**config.mk**
```make
export PLATFORM = asap7
export DESIGN_NAME = parameter_loader
export DESIGN_NICKNAME = d
export VERILOG_FILES = /design/src/rtl/parameter_loader.sv
export SDC_FILE = /design/constraint.sdc
export NUM_CORES = 1
export LEC_CHECK = 0
export BUFFER_PORTS_ARGS = -buffer_cell BUFx2_ASAP7_75t_R
export CAP_MARGIN = 25
export CORE_UTILIZATION = 62
export CORNER = TC
export CTS_CLUSTER_DIAMETER = 20
export DETAILED_ROUTE_END_ITERATION = 7
export PLACE_DENSITY_LB_ADDON = 0.08
export SLEW_MARGIN = 20
export SYNTH_ARGS = -nofsm -noshare
export SYNTH_HDL_FRONTEND = slang
export SYNTH_SLANG_ARGS = --single-unit
```
**constraint.sdc**
```tcl
# times in ps, capacitances in fF
create_clock -name clk -period 598 [get_ports clk]
set_input_delay 29.9 -clock clk [delete_from_list [all_inputs] [get_ports clk]]
set_output_delay 29.9 -clock clk [all_outputs]
set_load 2 [all_outputs]
```
**src/rtl/parameter_loader.sv**
```systemverilog
// Byte-stream parameter loader: decodes WRITE/COMMIT packets from a host byte stream,
// strobes one parameter buffer per WRITE and issues a frame-aligned buffer switch per COMMIT.
module parameter_loader #(
  parameter int DATA_WIDTH   = 36,
  parameter int NUM_CHANNELS = 4
) (
  input  logic                    clk,
  input  logic                    rst,
  input  logic [7:0]              rx_data,
  input  logic                    rx_valid,
  output logic                    rx_ready,
  input  logic                    frame_start,
  output logic [DATA_WIDTH-1:0]   write_data,
  output logic [NUM_CHANNELS-1:0] write_enable,
  output logic                    buffer_switch_event,
  output logic                    switch_pending,
  output logic                    error
);

  localparam int NB = (DATA_WIDTH + 7) / 8;
  localparam int CW = (NB > 1) ? $clog2(NB) : 1;

  typedef enum logic [1:0] {
    IDLE    = 2'd0,
    PAYLOAD = 2'd1,
    WRITE   = 2'd2,
    PENDING = 2'd3
  } state_t;

  state_t                  state, state_nx;
  logic [CW-1:0]           cnt, cnt_nx;
  logic [1:0]              ch, ch_nx;
  logic [DATA_WIDTH-1:0]   shift, shift_nx;
  logic [DATA_WIDTH-1:0]   write_data_nx;
  logic [NUM_CHANNELS-1:0] write_enable_nx;
  logic                    bse_nx, pend_nx, err_nx, ready_nx;
  logic                    accept;

  function automatic logic is_write_header(input logic [7:0] b);
    return (b[7:2] == 6'b100000);
  endfunction

  function automatic logic channel_ok(input logic [1:0] cc);
    return (int'(cc) < NUM_CHANNELS);
  endfunction

  function automatic logic [NUM_CHANNELS-1:0] onehot(input logic [1:0] sel);
    logic [NUM_CHANNELS-1:0] v;
    for (int i = 0; i < NUM_CHANNELS; i++) begin
      v[i] = (int'(sel) == i);
    end
    return v;
  endfunction

  assign accept = rx_valid & rx_ready;

  // Next-state and next-output decode; bytes beyond DATA_WIDTH fall off the top of the shifter.
  always_comb begin
    state_nx        = state;
    cnt_nx          = cnt;
    ch_nx           = ch;
    shift_nx        = shift;
    write_data_nx   = write_data;
    write_enable_nx = {NUM_CHANNELS{1'b0}};
    bse_nx          = 1'b0;
    err_nx          = 1'b0;
    case (state)
      IDLE: begin
        if (accept) begin
          if (is_write_header(rx_data) && channel_ok(rx_data[1:0])) begin
            ch_nx    = rx_data[1:0];
            cnt_nx   = {CW{1'b0}};
            state_nx = PAYLOAD;
          end else if (rx_data == 8'hC0) begin
            state_nx = PENDING;
          end else begin
            err_nx   = 1'b1;
          end
        end else begin
          state_nx = IDLE;
        end
      end
      PAYLOAD: begin
        if (accept) begin
          shift_nx = (shift << 4'd8) | DATA_WIDTH'(rx_data);
          if (cnt == CW'(NB - 1)) begin
            cnt_nx          = {CW{1'b0}};
            write_data_nx   = shift_nx;
            write_enable_nx = onehot(ch);
            state_nx        = WRITE;
          end else begin
            cnt_nx = cnt + CW'(1);
          end
        end else begin
          state_nx = PAYLOAD;
        end
      end
      WRITE: begin
        state_nx = IDLE;
      end
      PENDING: begin
        if (frame_start) begin
          bse_nx   = 1'b1;
          state_nx = IDLE;
        end else begin
          state_nx = PENDING;
        end
      end
      default: begin
        state_nx = IDLE;
      end
    endcase
    ready_nx = (state_nx == IDLE) || (state_nx == PAYLOAD);
    pend_nx  = (state_nx == PENDING);
  end

  // State and registered outputs; rx_ready stays low until the first edge after reset release.
  always_ff @(posedge clk or negedge rst) begin
    if (!rst) begin
      state               <= IDLE;
      cnt                 <= {CW{1'b0}};
      ch                  <= 2'd0;
      shift               <= {DATA_WIDTH{1'b0}};
      write_data          <= {DATA_WIDTH{1'b0}};
      write_enable        <= {NUM_CHANNELS{1'b0}};
      buffer_switch_event <= 1'b0;
      switch_pending      <= 1'b0;
      error               <= 1'b0;
      rx_ready            <= 1'b0;
    end else begin
      state               <= state_nx;
      cnt                 <= cnt_nx;
      ch                  <= ch_nx;
      shift               <= shift_nx;
      write_data          <= write_data_nx;
      write_enable        <= write_enable_nx;
      buffer_switch_event <= bse_nx;
      switch_pending      <= pend_nx;
      error               <= err_nx;
      rx_ready            <= ready_nx;
    end
  end

endmodule
```
==> impl_metrics.yaml, run 1 <==
global_route:
  grt_pass1_wl_mm: 1.47
  grt_overflow: 0
  grt_usage_pct: 9.14
  grt_max_degree: 52
  grt_pass1_vias: 3263
cells_and_area:
  antenna_cells: 0
  fin_nets: 490
  drive_gt1_share_pct: 28.4
  area_delta_synth_final_pct: 20.3
  post-route-util_pct: 77.0
  stdcell_area_um2: 62.2
clock_network:
  clk_pin_slew_ps: 37
  clockBufferDepth: 2
  cts_tree: "done"
  cts_sinks: 79
  clk_latency_ps: 64
  cts_buffers: 9
  htree_num_levels: 3
  cts_root_buf: "BUFx2"
min_path:
  min_from: "rx_data[0]"
  holdCritPathClass: "primary input to flip-flop"
pwr:
  switchingPower_w: 0.000231
  p_leak_nw: 40.2
  cellPowerDensity_nw_per_um2: 9730
  power_frac_comb_pct: 38.3
  seqPwrFrac_pct: 49.4
  p_int_w: 0.000374
  peakVddDrop_mv: 2.59
  power_frac_clock_pct: 12.3
  netSwitchingFraction_pct: 38.2
yosys:
  yosysWarnings: 1
  ys_seq_area_share_pct: 57.9
  yosysUniqueCellTypes: 29
  syn_area_per_cell_um2: 0.158
  synth_seq_cells: 79
  syn_inst: 328
  syn_area_um2: 51.7
worst_setup_path:
  critPathLaunchType: "flip-flop"
  rrSetupSlack_ps: 202
  cp_data_required_time_ps: 655
  cp_max_fo: 41
  startpoint: "state[0]"
  crit_arrival_ps: 454
  rr_startpoint: "state[0]"
  critPathKind: "flip-flop to flip-flop"
  endpoint_kind: "flip-flop"
timing:
  final-max-slew-violation-count: 0
  fin_setup_tns_ps: 0
  max_slew_margin_pct: 30.1
  rsz0062_at_grt: "false"
  setup_viol: 0
  tightest_slew_ps: 224
  skew_ps: 6.80
  min_period_ps: 396
  finalHoldViolCount: 0
  fmaxAchievable_ghz: 2.52
  finalCritPeriodShare_pct: 66.3
detailed_routing:
  drt-m2-wl_um: 295
  drtPass1Iterations: 4
  drtIter0Drc: 144
  avgViaCountPerCell: 6.11
  wl_m3_um: 464
  drc: 0
  ant_nets: 0
  routed_wirelength_um: 882
  dr_wl_m4_um: 95
  avgRoutedWirePerCell_um: 1.61
  vias: 3349
floorplanning:
  start_util_pct: 64.0
  core_area_um2: 80.8
  fp.dieArea_um2: 124
  die_width_um: 11.1
  io_pins: 56
  die_h_um: 11.1
  core.rowCount: 33
placed_design:
  hpwl_um: 613
  gp_congestion: 0.552
  dpl-instance-area_um2: 59.6
  port_buffers: 55
run:
  maxCapViolations: 0
status:
  outcome: "completed"
-- final cells by class --
cell class	instances	area, µm²
Timing Repair Buffer	79	5.80
Clock buffer	12	0.875
Tap cell	66	1.92
Clock inverter	3	0.248
Tie cell	79	3.46
Fill cell	431	18.6
Multi-Input combinational cell	176	17.6
Sequential cell	79	29.9
Inverter	54	2.42
-- critical path, stage by stage, from the launching register on --
cell and delay (ps):
DFFASRHQNx1 83, INVx2 29, AND4x2 102, NAND2x2 108, OA21x2 53
-- cells by family (layout without fill, tap and decap cells) --
| family | count (synthesis) | count (layout) | share of synthesized area (%) |
|---|---|---|---|
| AND/OR/NAND/NOR | 94 | 94 | 16.7 |
| AO/OA/AOI/OAI | 82 | 82 | 17.2 |
| flip-flops | 79 | 79 | 57.9 |
| buffers and inverters | 72 | 148 | 8.11 |
| other | 1 | 79 | 0.0845 |
-- registers in the layout, indices dropped and copies added, names as in the netlist --
register / count
buffer_switch_event: 1
ch: 2
rx_ready: 1
write_data: 36
error: 1
state: 2
write_enable: 4
switch_pending: 1
shift: 28
cnt: 3
-- layer usage --
layer  global-route usage, %  up-vias  share of wire, %
M7                         0        -                 0
M1                         -     1293                 -
M4                      3.07       33                11
M6                         0        0                 0
M3                      19.4      194                53
M2                      19.4     1829                33
M5                      2.85        0               2.9
-- placed cells by master (no fill, tap or decap) --
cell,n
AND5x1,1
INVx5,1
NAND2x1,3
BUFx3,3
AND2x2,23
AO21x1,21
OR2x2,2
OR4x1,3
OA22x2,1
OR5x1,1
BUFx2,88
AOI22x1,1
DFFASRHQNx1,79
AO221x1,1
AND4x1,2
TIEHIx1,79
OA21x2,8
OR3x1,4
INVx1,51
NOR2x1,8
INVx2,2
NOR3x1,1
AOI21x1,49
AND4x2,5
AO32x1,1
NAND2x2,1
AND3x1,40
INVx3,3
-- what timing repair did --
item                      4_1_cts  5_1_grt
hold buffers                   19        2
setup buffers                   0        0
hold endpoints to repair       46        2
resized for setup               0        0
-- Yosys cell counts --
cell / instances / area (µm²)
DFFASRHQNx1: 79 / 29.9
INVx1: 51 / 2.23
AOI21x1: 49 / 5.72
AND3x1: 40 / 3.50
AND2x2: 23 / 2.01
AO21x1: 21 / 1.84
BUFx2: 10 / 0.729
NOR2x1: 8 / 0.700
OA21x2: 8 / 0.816
AND4x2: 5 / 0.583
BUFx3: 4 / 0.350
OR3x1: 4 / 0.350
BUFx6f: 3 / 0.437
NAND2x1: 3 / 0.262
OR4x1: 3 / 0.306
AND4x1: 2 / 0.204
INVx2: 2 / 0.117
OR2x2: 2 / 0.175
AND5x1: 1 / 0.117
AO221x1: 1 / 0.146
AO32x1: 1 / 0.117
AOI22x1: 1 / 0.146
BUFx12f: 1 / 0.262
INVx3: 1 / 0.0729
NAND2x2: 1 / 0.146
NOR3x1: 1 / 0.160
OA22x2: 1 / 0.146
OR5x1: 1 / 0.117
TIEHIx1: 1 / 0.0437
-- per-stage QoR --
step           setup WS (ps)  total power, W  hold WS, ps  cells
2_1_floorplan            350        0.000485         8.74    406
3_3_place_gp             228        0.000530         53.4    512
3_5_place_dp             220        0.000535         54.2    512
4_1_cts                  210        0.000606        0.928    546
5_1_grt                  191        0.000628         1.09    548
6_report                 202        0.000606         4.89    548
-- power by group through the flow --
stage	clock (W)	sequential [W]	combinational [W]
CTS	0.0000745	0.000299	0.000233
floorplan	0	0.000296	0.000189
detailed placement	0	0.000305	0.000230
global placement	0	0.000304	0.000226
finish	0.0000747	0.000299	0.000232
global route	0.0000792	0.000303	0.000245
-- final timing paths --
check                      depth (start not counted)             to
setup / recovery                                   4  write_data[5]
hold / removal                                     3       shift[0]
setup reg to reg                                   4  write_data[5]
hold reg to reg                                    1      shift[25]
max in group asynchronous                          5      shift[19]
min in group asynchronous                          5       shift[7]
Power figures use the tool's default switching activity.
==> run 2, diff against run 1 <==
--- a/config.mk
+++ b/config.mk
@@ -5,9 +5,10 @@
 export SDC_FILE = /design/constraint.sdc
 export NUM_CORES = 1
 export LEC_CHECK = 0
+export ABC_AREA = 1
 export BUFFER_PORTS_ARGS = -buffer_cell BUFx2_ASAP7_75t_R
 export CAP_MARGIN = 25
-export CORE_UTILIZATION = 62
+export CORE_UTILIZATION = 58
 export CORNER = TC
 export CTS_CLUSTER_DIAMETER = 20
 export DETAILED_ROUTE_END_ITERATION = 7
==> constraint.sdc (replaced) <==
# times in ps, capacitances in fF
create_clock -name clk -period 375 [get_ports clk]
set_input_delay 18.75 -clock clk [delete_from_list [all_inputs] [get_ports clk]]
set_output_delay 18.75 -clock clk [all_outputs]
set_load 2 [all_outputs]
==> impl_metrics.yaml, run 2 <==
yosys:
  yosysWarnings: 1
  syn_area_per_cell_um2: 0.147
  synth_common_cells: "DFFASRHQNx1, INVx1, NOR2x1, AO21x1, OAI21x1"
  yosysMostFrequentCell: "DFFASRHQNx1"
  syn_area_um2: 52.2
  async_reset_ff_share_pct: 100
  synth-main-ff-cell: "DFFASRHQNx1"
  synth_seq_cells: 79
  yosysUniqueCellTypes: 24
  yosysTopAreaCell: "DFFASRHQNx1"
  synth_top_area_share_pct: 57.4
  ys_seq_area_share_pct: 57.4
  syn_inst: 356
  synth_area_leaders: "DFFASRHQNx1, NOR2x1, AO21x1"
clock_network:
  cts_buffers: 9
  clockBufferDepth: 2
  clk_latency_ps: 66
  cts_root_buf: "BUFx2"
  cts_tree: "done"
  cts_sinks: 79
  clk_pin_slew_ps: 38
  post_cts.resized_instances: 0
  htree_num_levels: 3
worst_setup_path:
  cpPeakStageDelay_ps: 91
  startpoint: "state[1]"
  cp_max_fo: 70
  cp_slowest_cell: "DFFASRHQNx1"
  critPathKind: "flip-flop to flip-flop"
  path_depth: 8
  critical_path_buf_inv_count: 3
  cp_data_required_time_ps: 435
  rrSetupSlack_ps: 49
  critPathLaunchType: "flip-flop"
  rr_startpoint: "state[1]"
  path_delay_family: "flip-flops"
  endpoint: "write_data[4]"
  rr_worst_depth: 8
  crit_top_cell: "NAND2x2"
  crit_arrival_ps: 387
  r2r-end: "write_data[4]"
  endpoint_kind: "flip-flop"
  path_cells: "INVx2 -> NOR2x2 -> NAND2x2 -> INVx4 -> NAND2x2 -> BUFx6f -> NOR2x1 -> AO21x1"
placed_design:
  hpwl_um: 631
  port_buffers: 55
  gp_congestion: 0.550
  dp_cells: 547
pwr:
  peakVddDrop_mv: 4.30
  p_leak_nw: 38.9
  cellPowerDensity_nw_per_um2: 14900
timing:
  fmaxAchievable_ghz: 3.06
  min_period_ps: 326
  rsz0062_at_grt: "false"
  timing.hold.ws_ps: 7.13
  final-max-slew-violation-count: 0
  tightest_slew_ps: 146
  max_slew_margin_pct: 54.5
  finalCritPeriodShare_pct: 87.0
  fin_setup_tns_ps: 0
  skew_ps: 6.43
  setup_viol: 0
  finalHoldViolCount: 0
run:
  maxCapViolations: 0
cells_and_area:
  antenna_cells: 0
  area_delta_synth_final_pct: 22.0
  n_fill_cell: 475
  final_cell_mix: "BUFx2, DFFASRHQNx1, TIEHIx1"
  max_flop_register: "write_data"
  fin_nets: 523
  top_regs: "write_data (36), shift (28), write_enable (4)"
  post-route-util_pct: 73.4
  drive_gt1_share_pct: 20.4
  largest_reg_flops: 36
  layout_commonest_cell: "BUFx2"
  finalNonFillerCells: 582
global_route:
  grt_pass1_wl_mm: 1.53
  grt_usage_pct: 8.88
  grt_overflow: 0
  grt_max_degree: 71
  grt_pass1_vias: 3326
min_path:
  holdCritPathClass: "primary input to flip-flop"
  min_from: "rx_data[2]"
status:
  outcome: "completed"
floorplanning:
  die_h_um: 11.5
  core_area_um2: 86.8
  core.rowCount: 34
  die_width_um: 11.5
  io_pins: 56
  fp.dieArea_um2: 132
  start_util_pct: 60.2
detailed_routing:
  drtIter0Drc: 81
  drtPass1Iterations: 4
  avgRoutedWirePerCell_um: 1.53
  routed_wirelength_um: 891
  vias: 3370
  ant_nets: 0
  drc: 0
  avgViaCountPerCell: 5.79
-- run 2: changes by cell type after synthesis, sizes merged, moves of 7 or more --
| cell | delta |
|---|---|
| AND2 | -20 |
| NOR2 | +62 |
| AND3 | -36 |
| INV | +21 |
| AOI21 | -47 |
| NAND2 | +12 |
| OA21 | -7 |
| OAI21 | +18 |
| AO21 | +43 |
-- run 2: layout make-up --
type / instances / area (µm²) / share of cell area (%)
clock inverter: 2 / 0.160 / 0.252
sequential: 79 / 29.9 / 47.0
tie: 79 / 3.46 / 5.43
multi-input combinational: 187 / 17.5 / 27.5
timing repair buffer: 80 / 6.01 / 9.44
inverter: 75 / 3.34 / 5.25
tap: 68 / 1.98 / 3.11
clock buffer: 12 / 1.24 / 1.95
-- run 2: worst reg2reg max path, stage by stage (launching register included) --
cell         delay (ps)
DFFASRHQNx1          91
INVx2                21
NOR2x2               29
NAND2x2              29
INVx4                11
NAND2x2              11
BUFx6f               46
NOR2x1               59
AO21x1               26
-- run 2: logic make-up (layout without fill, tap and decap cells) --
kind of cell / after synthesis / after routing / synth area share [%]
simple gates: 100 / 100 / 17.6
buf+inv: 89 / 169 / 8.94
compound gates: 86 / 86 / 15.7
flops: 79 / 79 / 57.4
other cells: 1 / 79 / 0.0838
xor+xnor: 1 / 1 / 0.307
-- run 2: where the power goes --
group,internal [W],leakage [nW],switching [W]
Clock,0.0000576,1.65,0.0000824
Combinational,0.000163,24.6,0.000218
Sequential,0.000358,12.7,0.0000674
-- run 2: repair_timing --
action	CTS	global route
setup buffers	0	0
hold endpoints to repair	57	11
hold buffers	18	3
-- run 2: metal layers --
layer,wire length (µm),GRT usage [%],vias to the layer above
M5,33,3.42,0
M6,0,0,0
M7,0,0,-
M1,-,-,1312
M4,80,2.83,41
M3,461,18.2,189
M2,315,19.2,1828
-- run 2: stage by stage --
| step | instance area [µm²] | worst slack, ps | total power, W |
|---|---|---|---|
| 4_1_cts | 63.4 | 67.0 | 0.000949 |
| 3_3_place_gp | 60.7 | 79.2 | 0.000804 |
| 6_report | 63.7 | 48.7 | 0.000946 |
| 2_1_floorplan | 55.6 | 118 | 0.000717 |
| 5_1_grt | 63.7 | 43.5 | 0.000981 |
| 3_5_place_dp | 60.7 | 73.3 | 0.000811 |
-- run 2: worst min-delay path by stage --
stage	endpoint	slack [ps]	cells after the start
after global placement	buffer_switch_event	46	2
after floorplan	buffer_switch_event	-2	0
final	shift[2]	7	4
after detailed placement	buffer_switch_event	46	2
after global routing	shift[2]	2	4
after CTS	write_data[3]	0.5	4
==> run 3, diff against run 2 <==
--- a/config.mk
+++ b/config.mk
@@ -8,9 +8,12 @@
 export ABC_AREA = 1
 export BUFFER_PORTS_ARGS = -buffer_cell BUFx2_ASAP7_75t_R
 export CAP_MARGIN = 25
-export CORE_UTILIZATION = 58
+export CELL_PAD_IN_SITES_DETAIL_PLACEMENT = 0
+export CELL_PAD_IN_SITES_GLOBAL_PLACEMENT = 1
+export CORE_UTILIZATION = 46
 export CORNER = TC
 export CTS_CLUSTER_DIAMETER = 20
+export CTS_CLUSTER_SIZE = 20
 export DETAILED_ROUTE_END_ITERATION = 7
 export PLACE_DENSITY_LB_ADDON = 0.08
 export SLEW_MARGIN = 20
==> impl_metrics.yaml, run 3 (synthesis results as in run 2) <==
timing:
  max_slew_margin_pct: 54.4
  final-max-slew-violation-count: 0
  timing.hold.ws_ps: 2.70
  fmaxAchievable_ghz: 3.14
  setup_viol: 0
  skew_ps: 6.40
  min_period_ps: 318
  rsz0062_at_grt: "false"
  finalHoldViolCount: 0
  tightest_slew_ps: 146
  finalCritPeriodShare_pct: 84.9
  fin_setup_tns_ps: 0
pwr:
  cellPowerDensity_nw_per_um2: 14900
  finalPower_w: 0.000958
  p_leak_nw: 39.1
  peakVddDrop_mv: 5.41
detailed_routing:
  routed_wirelength_um: 880
  wl_m3_um: 425
  routed.top_layer: "M5"
  avgViaCountPerCell: 5.50
  ant_nets: 0
  drc: 0
  drt-m2-wl_um: 366
  avgRoutedWirePerCell_um: 1.49
  drtIter0Drc: 55
  dr_wl_m4_um: 63
  drtPass1Iterations: 3
  vias: 3258
global_route:
  grt_pass1_vias: 3058
  grt_max_degree: 80
  grt_usage_pct: 6.94
  grt_pass1_wl_mm: 1.44
  grt_overflow: 0
clock_network:
  htree_num_levels: 3
  clk_pin_slew_ps: 36
  clk_latency_ps: 65
  clockBufferDepth: 2
  cts_root_buf: "BUFx2"
  cts_buffers: 9
  cts_sinks: 79
  cts_tree: "done"
worst_setup_path:
  critPathLaunchType: "flip-flop"
  critPathKind: "flip-flop to flip-flop"
  cpPeakStageDelay_ps: 91
  cp_slowest_cell: "DFFASRHQNx1"
  crit_arrival_ps: 378
  path_delay_family: "buffers and inverters"
  critical_path_buf_inv_count: 3
  crit_top_cell: "NAND2x2"
  endpoint_kind: "flip-flop"
  cp_data_required_time_ps: 434
  cp_max_fo: 42
  path_cells: "INVx2 -> NOR2x2 -> NAND2x2 -> INVx4 -> NAND2x2 -> BUFx3 -> NOR2x1 -> AO21x1"
run:
  maxCapViolations: 0
floorplanning:
  start_util_pct: 46.8
  core_area_um2: 111
  die_width_um: 12.7
  die_h_um: 12.7
  core.rowCount: 39
  io_pins: 56
  fp.dieArea_um2: 160
cells_and_area:
  area_delta_synth_final_pct: 22.8
  n_fill_cell: 631
  top_regs: "write_data (36), shift (28), write_enable (4)"
  multi_input_area_um2: 17.5
  drive_gt1_share_pct: 20.4
  fin_nets: 521
  antenna_cells: 0
  final_cell_mix: "BUFx2, DFFASRHQNx1, TIEHIx1"
  max_flop_register: "write_data"
  largest_reg_flops: 36
  seqCellArea_um2: 29.9
  layout_commonest_cell: "BUFx2"
  finalNonFillerCells: 592
placed_design:
  dp_cells: 558
  port_buffers: 55
  hpwl_um: 620
  gp_congestion: 0.529
status:
  outcome: "completed"
min_path:
  holdCritPathClass: "primary input to flip-flop"
[run 3: area by class of cell]
type	instances	share of cell area (%)
Multi-Input combinational cell	187	27.3
Tap cell	78	3.55
Timing Repair Buffer	78	9.08
Tie cell	79	5.39
Inverter	75	5.21
Clock inverter	1	0.114
Sequential cell	79	46.7
Clock buffer	15	2.59
[run 3: power by group]
part	leakage [nW]	internal [W]	total, W	switching (W)
Clock	2.09	0.0000765	0.000158	0.0000810
Sequential	12.7	0.000358	0.000423	0.0000652
Combinational	24.4	0.000162	0.000377	0.000215
[run 3: timing repair]
item                                   CTS  global route
resized for setup                        0             0
setup buffers                            0             0
setup endpoints to repair                0             0
endpoints found under the hold margin   99             2
hold buffers                            16             2
[run 3: per-layer routing]
metal,vias up,global-route usage (%)
M1,1310,-
M2,1782,15.5
M3,132,13.9
M4,34,2.38
M5,0,2.51
M6,0,0
M7,-,0
[run 3: through the flow]
step           setup WS [ps]  utilization [%]  area [µm²]
6_report                56.6             57.5        64.1
5_1_grt                 39.3             57.5        64.1
4_1_cts                 54.0             57.4        63.9
3_5_place_dp            61.4             54.8        61.0
3_3_place_gp            69.1             54.8        61.0
2_1_floorplan            118                -        55.6
[run 3: path summary, 6_finish.rpt]
check | endpoint | depth (start not counted) | from | slack, ps
worst max-delay path | write_data[21] | 8 | state[1] | 57
worst min-delay path | write_data[7] | 4 | rx_data[7] | 3
worst max register to register | write_data[21] | 8 | state[1] | 57
worst min register to register | shift[27] | 1 | shift[19] | 57
max in group asynchronous | write_enable[3] | 4 | rst | 321
min in group asynchronous | write_data[18] | 4 | rst | 5
[run 3: worst reg2reg max path: stages (launching register included)]
cell and delay, ps:
DFFASRHQNx1 91, INVx2 21, NOR2x2 29, NAND2x2 27, INVx4 11, NAND2x2 11
BUFx3 65, NOR2x1 34, AO21x1 26
